$ cat config.mk
export PLATFORM = ihp-sg13g2
export DESIGN_NAME = io_ctrl_sequencer_flat
export DESIGN_NICKNAME = d
export VERILOG_FILES = /design/src/rtl/io_ctrl_sequencer_pkg.sv /design/src/rtl/io_ctrl_sequencer_if.sv /design/src/rtl/io_ctrl_sequencer_ctrl_strobe_decode.sv /design/src/rtl/io_ctrl_sequencer.sv /design/src/flat_wrapper.sv
export SDC_FILE = /design/constraint.sdc
export NUM_CORES = 1
export LEC_CHECK = 0
export BUFFER_PORTS_ARGS = -buffer_cell sg13g2_buf_2
export CORE_AREA = 25 25 88 91
export DETAILED_ROUTE_END_ITERATION = 10
export DIE_AREA = 0 0 113 116
export PLACE_DENSITY = 0.62
export SLEW_MARGIN = 10
export SYNTH_ARGS = -nofsm -noshare
export SYNTH_HDL_FRONTEND = slang
export SYNTH_SLANG_ARGS = --single-unit
$ cat constraint.sdc
create_clock -name Clock -period 1.55 [get_ports Clock]
set_clock_uncertainty 0.1 [all_clocks]
set_input_delay 0.465 -clock Clock [delete_from_list [all_inputs] [get_ports Clock]]
set_output_delay 0.465 -clock Clock [all_outputs]
set_load 0.005 [all_outputs]
$ cat src/rtl/io_ctrl_sequencer_pkg.sv
// io_ctrl_sequencer_pkg: opcodes, state encoding, strobe vector and counter width for the sequencer (STEP_HOLD exists only with SINGLE_STEP_EN)
package io_ctrl_sequencer_pkg;
  localparam logic [4:0] OP_IN = 5'd22;
  localparam logic [4:0] OP_OUT = 5'd23;
  localparam logic [4:0] OP_MFHI = 5'd24;
  localparam logic [4:0] OP_MFLO = 5'd25;
  localparam logic [4:0] OP_NOP = 5'd26;
  localparam logic [4:0] OP_HALT = 5'd27;
  localparam int CNT_W = 4;
  typedef enum logic [2:0] {
    RESET,
    FETCH0,
    FETCH1,
    FETCH2,
    EXEC,
`ifdef SINGLE_STEP_EN
    STEP_HOLD,
`endif
    HALTED
  } state_e;
  typedef struct packed {
    logic pc_out;
    logic inc_pc;
    logic mar_in;
    logic z_in;
    logic zlo_out;
    logic pc_in;
    logic mdr_in;
    logic mem_read;
    logic mem_en;
    logic mdr_out;
    logic ir_in;
    logic gra;
    logic rin;
    logic rout;
    logic outport_in;
    logic inport_out;
    logic hi_out;
    logic lo_out;
    logic in_ack;
    logic illegal_op;
    logic running;
  } strobe_t;
  function automatic logic op_legal(input logic [4:0] op);
    return op inside {OP_IN, OP_OUT, OP_MFHI, OP_MFLO, OP_NOP, OP_HALT};
  endfunction
endpackage

$ cat src/rtl/io_ctrl_sequencer_if.sv
// io_ctrl_sequencer_if: opcode/ready inputs and control strobes between sequencer and datapath; step exists with SINGLE_STEP_EN
interface io_ctrl_sequencer_if;
  logic [4:0] ir_opcode;
  logic inport_data_ready;
`ifdef SINGLE_STEP_EN
  logic step;
`endif
  logic PCout, IncPC, MARin, Zin;
  logic Zlo_out, PCin, MDRin, Mem_Read, Mem_enable512x32;
  logic MDRout, IRin;
  logic Gra, Rin, Rout, outport_in, Inport_out, HIout, LOout;
  logic in_ack, illegal_op, running;
  modport master(
`ifdef SINGLE_STEP_EN
    input step,
`endif
    input ir_opcode, inport_data_ready,
    output PCout, IncPC, MARin, Zin, Zlo_out, PCin, MDRin, Mem_Read, Mem_enable512x32,
    output MDRout, IRin, Gra, Rin, Rout, outport_in, Inport_out, HIout, LOout,
    output in_ack, illegal_op, running
  );
  modport slave(
`ifdef SINGLE_STEP_EN
    output step,
`endif
    output ir_opcode, inport_data_ready,
    input PCout, IncPC, MARin, Zin, Zlo_out, PCin, MDRin, Mem_Read, Mem_enable512x32,
    input MDRout, IRin, Gra, Rin, Rout, outport_in, Inport_out, HIout, LOout,
    input in_ack, illegal_op, running
  );
endinterface

$ cat src/rtl/io_ctrl_sequencer_ctrl_strobe_decode.sv
// io_ctrl_sequencer_ctrl_strobe_decode: combinational state + opcode + ready -> control strobe vector
module io_ctrl_sequencer_ctrl_strobe_decode
  import io_ctrl_sequencer_pkg::*;
(
  input  state_e     st,
  input  logic       first,
  input  logic [4:0] op,
  input  logic       rdy,
  output strobe_t    s
);
  logic ex, in_go, mv;
  assign ex = st == EXEC;
  assign in_go = ex && op == OP_IN && rdy;
  assign mv = ex && (op == OP_MFHI || op == OP_MFLO);
  // one-hot per step; EXEC strobes gated by opcode, in waits silently until ready
  always_comb begin
    s = '0;
    s.running = st != RESET && st != HALTED;
    s.pc_out = st == FETCH0;
    s.inc_pc = st == FETCH0;
    s.mar_in = st == FETCH0;
    s.z_in = st == FETCH0;
    s.zlo_out = st == FETCH1 && first;
    s.pc_in = st == FETCH1 && first;
    s.mdr_in = st == FETCH1;
    s.mem_read = st == FETCH1;
    s.mem_en = st == FETCH1;
    s.mdr_out = st == FETCH2;
    s.ir_in = st == FETCH2;
    s.gra = in_go || mv || (ex && op == OP_OUT);
    s.rin = in_go || mv;
    s.rout = ex && op == OP_OUT;
    s.outport_in = ex && op == OP_OUT;
    s.inport_out = in_go;
    s.hi_out = ex && op == OP_MFHI;
    s.lo_out = ex && op == OP_MFLO;
    s.in_ack = in_go;
    s.illegal_op = ex && !op_legal(op);
  end
endmodule

$ cat src/rtl/io_ctrl_sequencer.sv
// io_ctrl_sequencer: FETCH0..EXEC control-step sequencer with memory-latency hold; SINGLE_STEP_EN adds step input and STEP_HOLD
module io_ctrl_sequencer
  import io_ctrl_sequencer_pkg::*;
#(
  parameter int MEM_LATENCY = 1
) (
  input logic Clock,
  input logic clear,
  io_ctrl_sequencer_if.master bus
);
  localparam int LAT_I = MEM_LATENCY < 1 ? 1 : (MEM_LATENCY > 15 ? 15 : MEM_LATENCY);
  localparam logic [CNT_W-1:0] LAT = CNT_W'(LAT_I);
`ifdef SINGLE_STEP_EN
  localparam state_e AFTER_EXEC = STEP_HOLD;
`else
  localparam state_e AFTER_EXEC = FETCH0;
`endif
  state_e state_q, state_d;
  logic [CNT_W-1:0] cnt_q, cnt_d;
  strobe_t s;
  // next state; FETCH1 counts down the memory latency loaded on FETCH0 exit
  always_comb begin
    state_d = state_q;
    cnt_d = cnt_q;
    unique case (state_q)
      RESET: state_d = FETCH0;
      FETCH0: begin
        state_d = FETCH1;
        cnt_d = LAT;
      end
      FETCH1: begin
        cnt_d = cnt_q - 1'b1;
        state_d = cnt_q == CNT_W'(1) ? FETCH2 : FETCH1;
      end
      FETCH2: state_d = EXEC;
      EXEC: state_d = bus.ir_opcode == OP_HALT ? HALTED :
                      (bus.ir_opcode == OP_IN && !bus.inport_data_ready) ? EXEC : AFTER_EXEC;
`ifdef SINGLE_STEP_EN
      STEP_HOLD: state_d = bus.step ? FETCH0 : STEP_HOLD;
`endif
      HALTED: state_d = HALTED;
      default: state_d = RESET;
    endcase
  end
  // state and latency counter; clear overrides everything
  always_ff @(posedge Clock) begin
    if (clear) begin
      state_q <= RESET;
      cnt_q <= '0;
    end else begin
      state_q <= state_d;
      cnt_q <= cnt_d;
    end
  end
  io_ctrl_sequencer_ctrl_strobe_decode u_dec (
    .st(state_q),
    .first(cnt_q == LAT),
    .op(bus.ir_opcode),
    .rdy(bus.inport_data_ready),
    .s(s)
  );
  assign {bus.PCout, bus.IncPC, bus.MARin, bus.Zin, bus.Zlo_out, bus.PCin, bus.MDRin,
          bus.Mem_Read, bus.Mem_enable512x32, bus.MDRout, bus.IRin, bus.Gra, bus.Rin,
          bus.Rout, bus.outport_in, bus.Inport_out, bus.HIout, bus.LOout, bus.in_ack,
          bus.illegal_op, bus.running} = s;
endmodule

$ cat src/flat_wrapper.sv
// flat-port wrapper written by rule: the top's interface ports become plain ports
module io_ctrl_sequencer_flat import io_ctrl_sequencer_pkg::*;
#(
  parameter int MEM_LATENCY = 1
)
  (Clock, clear, bus_ir_opcode, bus_inport_data_ready, bus_PCout, bus_IncPC, bus_MARin, bus_Zin, bus_Zlo_out, bus_PCin, bus_MDRin, bus_Mem_Read, bus_Mem_enable512x32, bus_MDRout, bus_IRin, bus_Gra, bus_Rin, bus_Rout, bus_outport_in, bus_Inport_out, bus_HIout, bus_LOout, bus_in_ack, bus_illegal_op, bus_running);
  io_ctrl_sequencer_if bus_i ();
  input logic Clock;
  input logic clear;
  input wire logic [$bits(bus_i.ir_opcode)-1:0] bus_ir_opcode;
  input wire logic [$bits(bus_i.inport_data_ready)-1:0] bus_inport_data_ready;
  output wire logic [$bits(bus_i.PCout)-1:0] bus_PCout;
  output wire logic [$bits(bus_i.IncPC)-1:0] bus_IncPC;
  output wire logic [$bits(bus_i.MARin)-1:0] bus_MARin;
  output wire logic [$bits(bus_i.Zin)-1:0] bus_Zin;
  output wire logic [$bits(bus_i.Zlo_out)-1:0] bus_Zlo_out;
  output wire logic [$bits(bus_i.PCin)-1:0] bus_PCin;
  output wire logic [$bits(bus_i.MDRin)-1:0] bus_MDRin;
  output wire logic [$bits(bus_i.Mem_Read)-1:0] bus_Mem_Read;
  output wire logic [$bits(bus_i.Mem_enable512x32)-1:0] bus_Mem_enable512x32;
  output wire logic [$bits(bus_i.MDRout)-1:0] bus_MDRout;
  output wire logic [$bits(bus_i.IRin)-1:0] bus_IRin;
  output wire logic [$bits(bus_i.Gra)-1:0] bus_Gra;
  output wire logic [$bits(bus_i.Rin)-1:0] bus_Rin;
  output wire logic [$bits(bus_i.Rout)-1:0] bus_Rout;
  output wire logic [$bits(bus_i.outport_in)-1:0] bus_outport_in;
  output wire logic [$bits(bus_i.Inport_out)-1:0] bus_Inport_out;
  output wire logic [$bits(bus_i.HIout)-1:0] bus_HIout;
  output wire logic [$bits(bus_i.LOout)-1:0] bus_LOout;
  output wire logic [$bits(bus_i.in_ack)-1:0] bus_in_ack;
  output wire logic [$bits(bus_i.illegal_op)-1:0] bus_illegal_op;
  output wire logic [$bits(bus_i.running)-1:0] bus_running;
  assign bus_i.ir_opcode = bus_ir_opcode;
  assign bus_i.inport_data_ready = bus_inport_data_ready;
  assign bus_PCout = bus_i.PCout;
  assign bus_IncPC = bus_i.IncPC;
  assign bus_MARin = bus_i.MARin;
  assign bus_Zin = bus_i.Zin;
  assign bus_Zlo_out = bus_i.Zlo_out;
  assign bus_PCin = bus_i.PCin;
  assign bus_MDRin = bus_i.MDRin;
  assign bus_Mem_Read = bus_i.Mem_Read;
  assign bus_Mem_enable512x32 = bus_i.Mem_enable512x32;
  assign bus_MDRout = bus_i.MDRout;
  assign bus_IRin = bus_i.IRin;
  assign bus_Gra = bus_i.Gra;
  assign bus_Rin = bus_i.Rin;
  assign bus_Rout = bus_i.Rout;
  assign bus_outport_in = bus_i.outport_in;
  assign bus_Inport_out = bus_i.Inport_out;
  assign bus_HIout = bus_i.HIout;
  assign bus_LOout = bus_i.LOout;
  assign bus_in_ack = bus_i.in_ack;
  assign bus_illegal_op = bus_i.illegal_op;
  assign bus_running = bus_i.running;
  io_ctrl_sequencer #(.MEM_LATENCY(MEM_LATENCY)) u_core (.Clock(Clock), .clear(clear), .bus(bus_i));
endmodule
* Word-level counts from Yosys, hierarchy flattened *
Cells that the tools add are included.

cells by class
  add/subtract/negate cells = 1
  reductions and logical operators = 19
  equal/unequal tests = 13
  multiplexer cells = 5

operators with widths
  cell                 number
  $eq 5x5->1 const B   6
  $pmux 3 s6           1
  $logic_and 1x1->1    10
  $pmux 4 s2           1
  $eq 3x2->1 const B   2
  $eq 3x3->1 const B   2
  $mux 3               2
  $reduce_bool 6->1    1
  $eq 4x1->1 const B   1
  $sub 4x1->4 const B  1
  $eq 3x1->1 const B   1
  $logic_not 3->1      1
  $logic_or 1x1->1     3
  $ne 3x3->1 const B   1
  $reduce_bool 3->1    1
  $logic_not 1->1      2
  $reduce_bool 2->1    1
  $mux 1               1

word-level totals
  logic and storage cells = 40
  input port bits = 8
  register bits = 7

* Logic depth before layout (Yosys ltp) *
Gate-level depths: netlist of the first run.

  word-level depth = 5
  mapped depth = 5
  gate-level depth less buffers = 3

* Modules after synthesis *
A second synthesis of the first run with hierarchy kept.

second synthesis, totals
  cell total of the unflattened synthesis = 98
  area total of the unflattened synthesis = 1,197.4 um^2

by module, submodules not included
  module                                area each (um^2)  times used  cells an instance
  io_ctrl_sequencer                     894.4             1           62
  io_ctrl_sequencer_ctrl_strobe_decode  303.0             1           36

* Worst setup path before layout of the first run *
No wires, ideal clock.

  kind = input-to-output
  start point = input port bus_ir_opcode[2]
  end point = output port bus_in_ack
  buffers on the path = 1
  stages = 4
  arrival time = 990 ps
  path slack = -5 ps
  cells stage by stage = nor2b_1 > nand3_1 > nor3_1 > buf_1

on the way
  word-level cells in the longest chain between the ends = 3

ends and longest elaborated chain
  item                            line                                        RTL
  start: declaration              flat_wrapper.sv:10                          input wire logic [$bits(bus_i.ir_opcode)-1:0] bus_ir_opcode;
  $eq 5x5->1                      io_ctrl_sequencer_ctrl_strobe_decode.sv:13  assign in_go = ex && op == OP_IN && rdy;
  $logic_and 1x1->1 (2 in a row)  io_ctrl_sequencer_ctrl_strobe_decode.sv:13
  end: declaration                flat_wrapper.sv:30                          output wire logic [$bits(bus_i.in_ack)-1:0] bus_in_ack;

No other way between the ends.

* Worst setup path in the final report of the first run *
  start point = input port bus_ir_opcode[3]
  end point = output port bus_Gra

on the way
  word-level cells in the longest chain between the ends = 5
  elaborated cells between the ends (all ways) = 11
  those cells by class = eq/ne: 4; reduce/logical: 7

ends and longest elaborated chain
  item                                                   line                                                                                    RTL
  $eq 5x5->1 (on tied branches)                          io_ctrl_sequencer_ctrl_strobe_decode.sv:13, io_ctrl_sequencer_ctrl_strobe_decode.sv:14
  $logic_and 1x1->1 or $logic_or 1x1->1 (tied branches)  io_ctrl_sequencer_ctrl_strobe_decode.sv:13, io_ctrl_sequencer_ctrl_strobe_decode.sv:14
  $logic_and 1x1->1 (on tied branches)                   io_ctrl_sequencer_ctrl_strobe_decode.sv:13, io_ctrl_sequencer_ctrl_strobe_decode.sv:14
  $logic_or 1x1->1                                       io_ctrl_sequencer_ctrl_strobe_decode.sv:30                                              s.gra = in_go || mv || (ex && op == OP_OUT);
  $logic_or 1x1->1 (*)                                   io_ctrl_sequencer_ctrl_strobe_decode.sv:30
  end: declaration                                       flat_wrapper.sv:23                                                                      output wire logic [$bits(bus_i.Gra)-1:0] bus_Gra;

Mark *: on every way between the ends. The rest lies on a longest branch, timed or not.

==> flow_summary_export.csv, run 1 <==
group,metric,value,unit
setup_path,reg2regPathDepth,5,
min_path,timing.hold.worst.class,"reg2reg",
global_routing,first_global_vias,753,
setup_path,crit_fanout,4,
pwr,power_consumption,707,uW
job,timing.max_cap.violations,0,
detailed_routing,dr_total_vias,715,
clocking,tritoncts_num_sinks,7,
floorplanning,num_rows,17,
clocking,clockRootBuffer,"sg13g2_buf_2",
timing,timing.setup.tns,-104,ps
floorplanning,floorplan.initialDensity,29.7,%
status,violations,"negative setup slack",
detailed_routing,drtIter0Drc,28,
setup_path,cp.buffers_inverters,3,
timing,period_minus_slack,1580,ps
cells_and_area,fin_area,1580,um^2
detailed_routing,metal2_length,1580,um
global_routing,grt_overflow_total,0,
detailed_routing,route.metal4.wl,28,um
setup_path,crit_path_cell_trace,"buf_16 > nor2b_2 > nand4_1 > buf_2 > a21oi_2 > buf_2",
yosys,synth_warnings,1,
yosys,synth_area_per_cell,12.4,um^2
clocking,htreeDepth,1,
timing,drv_fanout,0,
place,port_buffers,28,
detailed_routing,totalWireLength,3050,um
setup_path,timing.rr.end,"u_core.state_q[2]$_SDFF_PP0_",
detailed_routing,drtAntennaViolNets,0,
cells_and_area,multi_input_comb_area,702,um^2
timing,setup_ws,-34.7,ps
timing,hold_slack,243,ps
timing,worst_slew_margin_rel,92.8,%
yosys,synth-seq-area-share,28.8,%
yosys,ys_ff_latch,7,
detailed_routing,wl_per_cell,23.1,um
min_path,hp-start,"u_core.cnt_q[1]$_SDFFE_PP0P_",
cells_and_area,final-seq-area,343,um^2
setup_path,critical_path_required,980,ps
min_path,holdPathStages,2,
setup_path,critical_path_class,"in2out",
global_routing,number_of_antenna_violations_at_the_first_check_in_global_routing,0,
global_routing,global_route_wire_length_before_repair,4800,um
floorplanning,taps,0,
status,run_status,"finished, violations left",
floorplanning,die_h,116,um
setup_path,worst_setup_start_kind,"input port",
setup_path,critPathMaxStageDelay,140,ps
yosys,synth.cell_area,1190,um^2
timing,layout_worst_path_cycle_share,102,%
setup_path,crit_path_dat,1020,ps
clocking,clk_pin_slew_worst_paths,40,ps
setup_path,crit_cells,6,
clocking,clkLatencyLatePin,150,ps
timing,finalMaxSlewViolations,0,
cells_and_area,fill_cells,272,
timing,max_freq,631,MHz
setup_path,crit_path_frequent_cell,"sg13g2_buf_2",
floorplanning,top_level_ports,29,
setup_path,worstReg2RegStart,"u_core.state_q[2]$_SDFF_PP0_",
setup_path,reg_to_reg_slack_setup,530,ps
place,placer_s_final_routability_congestion_estimate,0.563,
cells_and_area,finalNetCount,141,
clocking,cts_max_path_buffers,2,
clocking,cts-hold-fix-buffers,0,
pwr,leakage,158,nW
setup_path,crit_path_top_delay_cell,"sg13g2_buf_2",
min_path,whs_endpoint,"u_core.cnt_q[1]$_SDFFE_PP0P_",
detailed_routing,via_per_inst,5.42,
detailed_routing,post-route-drc-count,0,
pwr,ir_drop,1300,uV
timing,grt_setup_unrepaired,"true",
timing,final_hold_viol_count,0,
floorplanning,chipWidth,113,um
floorplanning,design.die.area,13100,um^2
place,detailed_place.area,1410,um^2
setup_path,critPathTopFamily,"buffers and inverters",
pwr,p_per_area,447,nW/um^2
setup_path,end_kind,"primary output",
clocking,cts_tree,"built",
global_routing,grt_max_degree,9,
detailed_routing,detailroute.wirelength.metal3,1440,um
global_routing,combined_global_route_utilization_of_all_metal_layers,3.36,%
timing,report.final.setup_viol,6,
cells_and_area,proportion_of_layout_cells_with_a_drive_suffix_above_1,31.8,%
timing,slew_of_the_pin_with_the_lowest_slew_margin,181,ps
cells_and_area,antenna_cells_inserted,0,
floorplanning,core_area,4010,um^2
place,dp.final_hpwl,2470,um
yosys,ys_types,27,
cells_and_area,area_growth_syn_to_layout,33.1,%
detailed_routing,detail_route.first_pass.iterations,3,
clocking,cts_inserted_buffers,3,
yosys,syn-instance-count,96,
[sequential cells by signal, indices dropped and copies added, names as in the netlist]
| name | flops |
|---|---|
| u_core.cnt_q | 4 |
| u_core.state_q | 3 |
[kinds of logic (layout without fill, tap and decap cells)]
logic type             after synthesis  count (layout)  synth area share [%]
multiplexers                         2               2                  3.05
AO/OA/AOI/OAI                       16              16                  12.8
buffers and inverters               19              49                  14.5
XOR/XNOR                             2               2                  2.44
other                                1               7                 0.610
AND/OR/NAND/NOR                     49              49                  37.8
flip-flops                           7               7                  28.8
[synth_stat cells, drive strengths merged]
cell type / instances / area [um^2]
nand2: 3 / 21.8
or4: 1 / 14.5
xor2: 1 / 14.5
nand4: 5 / 54.4
nor3: 4 / 36.3
dfrbpq: 7 / 343
nor4: 1 / 10.9
or2: 2 / 18.1
inv: 7 / 38.1
nand3b: 2 / 25.4
a21oi: 8 / 72.6
buf: 12 / 134
a22oi: 1 / 10.8
mux2: 2 / 36.3
o21ai: 6 / 54.4
tiehi: 1 / 7.26
nand3: 3 / 27.2
nor2: 9 / 68.9
nor2b: 5 / 45.4
xnor2: 1 / 14.5
a221oi: 1 / 14.5
and2: 8 / 72.6
nand2b: 6 / 54.4
[layout make-up]
cell class | count | area share [%]
clock buffer | 3 | 1.72
inverter | 7 | 2.41
timing repair buffer | 38 | 26.3
sequential | 7 | 21.6
tie | 7 | 3.21
clock inverter | 1 | 0.344
multi-input combinational | 69 | 44.3
[repair_timing]
action                                  in CTS  in global routing
hold endpoints to repair                     0                  0
endpoints found under the setup margin       8                 10
pin swaps                                    5                  2
setup buffers                                1                  2
gates cloned                                 0                  0
gates resized for setup                     12                  0
[through the flow]
step                      util, %  cells  setup slack (ps)
after floorplan                 -    102              19.8
after global placement       35.2    125             -67.2
after detailed placement     35.2    125             -87.1
after CTS                    39.1    130             -41.7
after global routing         39.5    132             -85.5
final                        39.5    132             -34.7
[report_power, final]
group          switching, mW  internal [mW]  total (mW)
clock                 0.0414         0.0401      0.0817
sequential            0.0367          0.300       0.337
combinational          0.145          0.144       0.289
[metal layers]
metal	GRT usage, %	part of all wire, %	vias to the layer above
Metal1	-	-	384
Metal2	8.51	52	327
Metal3	5.24	47	4
Metal4	0	0.92	0
Metal5	0	0	-
[layout by cell type (no fill, tap or decap), types with 6 or more instances in the layout]
| cell type | Yosys | routed |
|---|---|---|
| sg13g2_dfrbpq_1 | 7 | 7 |
| sg13g2_buf_2 | 1 | 30 |
| sg13g2_o21ai_1 | 6 | 6 |
| sg13g2_a21oi_1 | 8 | 6 |
| sg13g2_nand2b_1 | 6 | 6 |
| sg13g2_tiehi | 1 | 7 |
| sg13g2_and2_1 | 8 | 7 |
| sg13g2_nor2_1 | 8 | 6 |
| sg13g2_buf_1 | 9 | 8 |
| sg13g2_inv_1 | 7 | 8 |
[worst reg2reg max path: cells and delay by family (launching register included)]
family,cells,stage delay [ps]
compound gates,1,110
simple gates,2,260
flops,1,260
buf+inv,2,160
[worst max path at each step]
stage	start	endpoint	slack, ps
after floorplan	bus_ir_opcode[2]	bus_in_ack	20
after CTS	bus_ir_opcode[3]	bus_Gra	-40
after detailed placement	bus_ir_opcode[2]	bus_in_ack	-90
final	bus_ir_opcode[3]	bus_Gra	-30
after global routing	bus_ir_opcode[3]	bus_Gra	-90
after global placement	bus_ir_opcode[2]	bus_in_ack	-70
(Power assumes the default switching activity.)
==> inputs of run 2 (changes only) <==
- CORE_AREA: 25 25 88 91 -> 18 18 81 84
- DIE_AREA: 0 0 113 116 -> 0 0 99 102
==> run 2 against run 1 <==
Compared with the run above:
- the flow still finishes with violations (negative setup slack)
- register-to-register slack better by 40 ps
- first-iteration DRC count increased by 71%
- sequential cell count stayed put
- clock power decreased by 2.6%
- utilization shrank 0.23 points
- combinational power is 6% lower
- non-clock buffer count decreased by 2
- hold slack got worse by 5.7 ps
- power decreased by 2.7%
- routed wire length shrank 14%
- clock-buffer cell count unchanged
- global-route usage is 0.44 points higher
- largest cell class unchanged
- largest power group unchanged
==> flow_summary_export.csv, run 2 (synthesis gave the netlist of run 1 again) <==
group,metric,value,unit
timing,period_minus_slack,1560,ps
place,detailed_place.area,1410,um^2
status,run_status,"finished, violations left",
floorplanning,chipWidth,99,um
setup_path,crit_fanout,4,
floorplanning,die_h,102,um
global_routing,combined_global_route_utilization_of_all_metal_layers,3.80,%
clocking,clockRootBuffer,"sg13g2_buf_2",
detailed_routing,detail_route.first_pass.iterations,4,
detailed_routing,drtAntennaViolNets,0,
pwr,ir_drop,1610,uV
timing,slew_of_the_pin_with_the_lowest_slew_margin,181,ps
clocking,htreeDepth,1,
detailed_routing,via_per_inst,5.17,
cells_and_area,finalNetCount,139,
floorplanning,design.die.area,10100,um^2
place,port_buffers,28,
global_routing,number_of_antenna_violations_at_the_first_check_in_global_routing,0,
timing,hold_slack,237,ps
setup_path,worst_setup_start_kind,"input port",
setup_path,critical_path_class,"in2out",
cells_and_area,finalNonFillerCells,130,
setup_path,critical_path_required,980,ps
min_path,timing.hold.worst.class,"reg2reg",
cells_and_area,largest-register,"u_core.cnt_q",
detailed_routing,dr_total_vias,672,
cells_and_area,final-seq-area,343,um^2
place,placer_s_final_routability_congestion_estimate,0.556,
place,dp.final_hpwl,2140,um
floorplanning,core_area,4010,um^2
floorplanning,taps,0,
pwr,leakage,159,nW
global_routing,grt_max_degree,9,
timing,max_freq,640,MHz
setup_path,crit_path_dat,1000,ps
setup_path,crit_path_cell_trace,"buf_16 > nor2b_2 > nand4_1 > buf_2 > a21oi_2 > buf_2",
timing,layout_worst_path_cycle_share,101,%
setup_path,cp.buffers_inverters,3,
cells_and_area,fin_area,1570,um^2
clocking,clk_pin_slew_worst_paths,40,ps
clocking,cts_tree,"built",
cells_and_area,area_growth_syn_to_layout,32.3,%
setup_path,crit_path_frequent_cell,"sg13g2_buf_2",
cells_and_area,top_regs,"u_core.cnt_q: 4 flops, u_core.state_q: 3 flops",
cells_and_area,mostFrequentLayoutCell,"sg13g2_buf_2",
timing,drv_fanout,0,
status,violations,"negative setup slack",
clocking,clkLatencyLatePin,150,ps
detailed_routing,post-route-drc-count,0,
timing,final_hold_viol_count,0,
cells_and_area,antenna_cells_inserted,0,
job,timing.max_cap.violations,0,
floorplanning,num_rows,17,
cells_and_area,proportion_of_layout_cells_with_a_drive_suffix_above_1,33.1,%
setup_path,end_kind,"primary output",
setup_path,critPathMaxStageDelay,130,ps
clocking,cts_inserted_buffers,3,
timing,grt_setup_unrepaired,"true",
place,dpl_worst_slack,-96.9,ps
clocking,tritoncts_num_sinks,7,
cells_and_area,largest_register_ff_count,4,
global_routing,global_route_wire_length_before_repair,4400,um
place,placed_cells,125,
floorplanning,floorplan.initialDensity,29.7,%
pwr,p_per_area,437,nW/um^2
detailed_routing,drtIter0Drc,48,
timing,finalMaxSlewViolations,0,
setup_path,critPathTopFamily,"buffers and inverters",
cells_and_area,multi_input_comb_area,709,um^2
setup_path,crit_path_top_delay_cell,"sg13g2_buf_2",
timing,report.final.setup_viol,6,
detailed_routing,totalWireLength,2620,um
timing,setup_ws,-11.6,ps
global_routing,grt_overflow_total,0,
global_routing,first_global_vias,725,
clocking,cts_max_path_buffers,2,
timing,worst_slew_margin_rel,92.8,%
cells_and_area,final_cell_mix,"29 x sg13g2_buf_2, 8 x sg13g2_inv_1",
cells_and_area,fill_cells,274,
detailed_routing,wl_per_cell,20.1,um
floorplanning,top_level_ports,29,
[run 2: worst reg2reg max path, stage by stage, from the launching register on]
cell             delay, ps
sg13g2_dfrbpq_1        260
sg13g2_buf_1           200
sg13g2_xor2_1          150
sg13g2_nand3_1         100
sg13g2_o21ai_1          50
[run 2: per-stage QoR]
| stage | util, % | total power [mW] | setup TNS (ps) |
|---|---|---|---|
| after floorplan | - | 0.537 | 0 |
| after global placement | 35.2 | 0.596 | -377 |
| after detailed placement | 35.2 | 0.599 | -506 |
| after CTS | 38.9 | 0.693 | -70.6 |
| after global routing | 39.3 | 0.741 | -414 |
| final | 39.3 | 0.689 | -46.0 |
[run 2: power by group]
| group | total [mW] | internal, mW | switching, mW |
|---|---|---|---|
| Clock | 0.0796 | 0.0401 | 0.0394 |
| Sequential | 0.336 | 0.300 | 0.0355 |
| Combinational | 0.273 | 0.138 | 0.135 |
| Total | 0.689 | 0.478 | 0.210 |
[run 2: final cells by class]
| type | count | share of cell area (%) |
|---|---|---|
| Multi-Input combinational cell | 69 | 45.0 |
| Inverter | 7 | 2.42 |
| Clock buffer | 3 | 1.73 |
| Timing Repair Buffer | 36 | 25.5 |
| Clock inverter | 1 | 0.346 |
| Sequential cell | 7 | 21.8 |
| Tie cell | 7 | 3.23 |
[run 2: timing repair]
action,4_1_cts,5_1_grt
pin swaps,4,3
setup buffers,0,1
gates resized for setup,12,2
cloned,0,0
endpoints found under the hold margin,0,0
endpoints found under the setup margin,8,10
hold buffers,0,0
[run 2: path summary, 6_finish.rpt]
path,end,cells after the start,from,slack (ps)
worst max register to register,u_core.state_q[2]$_SDFF_PP0_,4,u_core.state_q[1]$_SDFF_PP0_,570
worst max-delay path,bus_Gra,6,bus_ir_opcode[3],-10
worst min register to register,u_core.cnt_q[1]$_SDFFE_PP0P_,2,u_core.cnt_q[1]$_SDFFE_PP0P_,240
worst min-delay path,u_core.cnt_q[1]$_SDFFE_PP0P_,2,u_core.cnt_q[1]$_SDFFE_PP0P_,240
[run 2: per-layer routing]
| layer | track usage (%) | vias up | routed length [um] |
|---|---|---|---|
| Metal5 | 0 | - | 0 |
| Metal4 | 0 | 0 | 15 |
| Metal3 | 6.02 | 2 | 1250 |
| Metal2 | 9.50 | 290 | 1350 |
| Metal1 | - | 380 | - |
==> inputs of run 3 (changes only) <==
- CTS_BUF_LIST: not set -> sg13g2_buf_16
- SYNTH_HIERARCHICAL: not set -> 1
==> run 3 against run 2 <==
Compared with the run above:
- the run still ends with negative setup slack unresolved
- final cell count up 3.8%
- via count up 8.3%
- sequential cell count unchanged
- non-clock buffer count up 5
==> flow_summary_export.csv, run 3 <==
group,metric,value,unit
status,run_status,"finished, violations left",
status,violations,"negative setup slack",
floorplanning,core_area,4010,um^2
detailed_routing,drtIter0Drc,48,
setup_path,end_kind,"primary output",
timing,hold_slack,291,ps
timing,drv_fanout,0,
timing,finalMaxSlewViolations,0,
timing,final_hold_viol_count,0,
global_routing,number_of_antenna_violations_at_the_first_check_in_global_routing,0,
place,dp.final_hpwl,2200,um
clocking,clk_pin_slew_worst_paths,20,ps
timing,max_freq,645,MHz
cells_and_area,finalNetCount,144,
pwr,pwr-share-comb,30.3,%
yosys,syn-instance-count,98,
setup_path,crit_path_dat,990,ps
global_routing,first_global_vias,716,
timing,grt_setup_unrepaired,"true",
floorplanning,chipWidth,99,um
yosys,synth_warnings,5,
yosys,synth_top_cell_by_area,"sg13g2_dfrbpq_1",
timing,layout_worst_path_cycle_share,100,%
yosys,netlist.area_leader.share,28.6,%
cells_and_area,proportion_of_layout_cells_with_a_drive_suffix_above_1,28.1,%
clocking,clkLatencyLatePin,120,ps
clocking,clockRootBuffer,"sg13g2_buf_16",
job,timing.max_cap.violations,0,
cells_and_area,antenna_cells_inserted,0,
clocking,cts-hold-fix-buffers,0,
setup_path,critical_path_class,"in2out",
cells_and_area,largest-register,"u_core/cnt_q",
pwr,ir_drop,1300,uV
floorplanning,floorplan.initialDensity,29.9,%
timing,period_minus_slack,1550,ps
place,placer_s_final_routability_congestion_estimate,0.439,
pwr,p_clk_share,35.8,%
clocking,htreeDepth,1,
global_routing,combined_global_route_utilization_of_all_metal_layers,3.64,%
timing,worst_slew_margin_rel,90.8,%
clocking,tritoncts_num_sinks,7,
setup_path,crit_fanout,3,
detailed_routing,via_per_inst,5.39,
floorplanning,num_rows,17,
cells_and_area,top_regs,"u_core/cnt_q: 4 flops, u_core/state_q: 3 flops",
yosys,ys_ff_latch,7,
cells_and_area,mostFrequentLayoutCell,"sg13g2_buf_2",
place,detailed_place.area,1460,um^2
pwr,switching_power,250,uW
cells_and_area,area_growth_syn_to_layout,40.5,%
pwr,intPower,734,uW
place,placed_cells,130,
yosys,synth.cell_area,1200,um^2
clocking,cts_inserted_buffers,3,
setup_path,critical_path_required,980,ps
cells_and_area,largest_register_ff_count,4,
yosys,most_used_dff_post_synth,"sg13g2_dfrbpq_1",
detailed_routing,wl_per_cell,19.3,um
floorplanning,taps,0,
clocking,cts_tree,"built",
pwr,pwr-share-seq,33.9,%
timing,report.final.setup_viol,1,
timing,timing.setup.tns,-0.587,ps
setup_path,worst_setup_start_kind,"input port",
yosys,synth_most_common_cell,"sg13g2_buf_1",
floorplanning,design.die.area,10100,um^2
pwr,leakage,156,nW
pwr,p_per_area,585,nW/um^2
timing,setup_ws,-0.587,ps
detailed_routing,totalWireLength,2610,um
floorplanning,top_level_ports,29,
floorplanning,die_h,102,um
global_routing,global_route_wire_length_before_repair,4180,um
global_routing,grt_overflow_total,0,
detailed_routing,dr_total_vias,728,
cells_and_area,fill_cells,253,
yosys,synth-seq-area-share,28.6,%
place,port_buffers,28,
detailed_routing,drtAntennaViolNets,0,
cells_and_area,finalNonFillerCells,135,
detailed_routing,post-route-drc-count,0,
min_path,timing.hold.worst.class,"reg2reg",
cells_and_area,final_cell_mix,"28 x sg13g2_buf_2, 11 x sg13g2_buf_1, 8 x sg13g2_inv_1, 8 x sg13g2_nor3_1, 8 x sg13g2_nor2_1",
detailed_routing,detail_route.first_pass.iterations,4,
clocking,cts_max_path_buffers,2,
timing,slew_of_the_pin_with_the_lowest_slew_margin,230,ps
yosys,synth_area_per_cell,12.2,um^2
cells_and_area,fin_area,1680,um^2
yosys,synth.cells.most_frequent,"11 x sg13g2_buf_1, 9 x sg13g2_nor2_1, 9 x sg13g2_nor3_1, 7 x sg13g2_dfrbpq_1, 7 x sg13g2_inv_1",
pwr,sw_frac_of_total,25.4,%
yosys,post_synth_main_area_contributors,"sg13g2_dfrbpq_1 29%, sg13g2_nor3_1 6.8%, sg13g2_buf_1 6.7%, sg13g2_nor2_1 5.5%, sg13g2_nand2b_1 3.8%",
yosys,ys_types,27,
global_routing,grt_max_degree,9,
==> run 3: changes by cell type after synthesis, sizes merged, moves of 2 or more <==
| cell | change |
|---|---|
| a21oi | -4 |
| a22oi | +2 |
| and2 | -5 |
| buf | +2 |
| nand4 | -5 |
| nor3 | +5 |
| o21ai | -2 |
| or2 | +3 |
==> run 3: worst max-delay path, stage by stage <==
cell,delay (ps)
sg13g2_buf_16,60
sg13g2_nand3b_1,130
sg13g2_nand3b_1,160
sg13g2_a21oi_1,90
sg13g2_buf_2,90
==> run 3: cells by family after synthesis <==
family / count (synthesis) / synth area share [%]
DFF: 7 / 28.6
other: 1 / 0.606
xor gates and xnor gates: 2 / 2.42
muxes: 2 / 3.03
and+or+nand+nor: 51 / 40.0
buffers and inverters: 21 / 13.0
AOI/OAI and AO/OA: 14 / 12.3
==> run 3: power by group through the flow <==
stage	logic [mW]	registers (mW)	clock network (mW)
CTS	0.298	0.334	0.357
detailed placement	0.291	0.336	0
global route	0.334	0.339	0.369
floorplan	0.203	0.331	0
global placement	0.284	0.335	0
finish	0.298	0.334	0.352
==> run 3: worst paths after layout <==
check	start	end	slack, ps	depth (start not counted)
min reg2reg	u_core/cnt_q[1]$_SDFFE_PP0P_	u_core/cnt_q[1]$_SDFFE_PP0P_	290	3
max	bus_ir_opcode[3]	bus_Rin	-0.6	5
min	u_core/cnt_q[1]$_SDFFE_PP0P_	u_core/cnt_q[1]$_SDFFE_PP0P_	290	3
max reg2reg	u_core/state_q[2]$_SDFF_PP0_	u_core/cnt_q[3]$_SDFFE_PP0P_	410	5
==> run 3: stage by stage <==
step | worst slack [ps] | util, % | power (mW)
floorplan | 92.2 | - | 0.534
global placement | 2.68 | 36.5 | 0.619
detailed placement | -25.3 | 36.5 | 0.627
CTS | -13.5 | 41.1 | 0.989
global route | -62.3 | 41.9 | 1.04
finish | -0.587 | 41.9 | 0.984
==> run 3: what timing repair did <==
action	CTS	global route
endpoints found under the setup margin	6	9
pin swaps	1	5
setup buffers	0	1
gates resized for setup	4	4
endpoints found under the hold margin	0	0
==> run 3: layer usage <==
| layer | GRT usage [%] | wire [um] |
|---|---|---|
| Metal4 | 0 | 18 |
| Metal2 | 10.3 | 1590 |
| Metal3 | 4.79 | 1000 |
| Metal5 | 0 | 0 |
==> run 3: final cells by class <==
type	instances	area [um^2]	share of cell area, %
clock buffer	3	136	8.09
clock inverter	1	5.44	0.324
inverter	7	38.1	2.27
multi-input combinational	69	706	42.0
sequential	7	343	20.4
tie	7	50.8	3.02
timing repair buffer	41	403	23.9
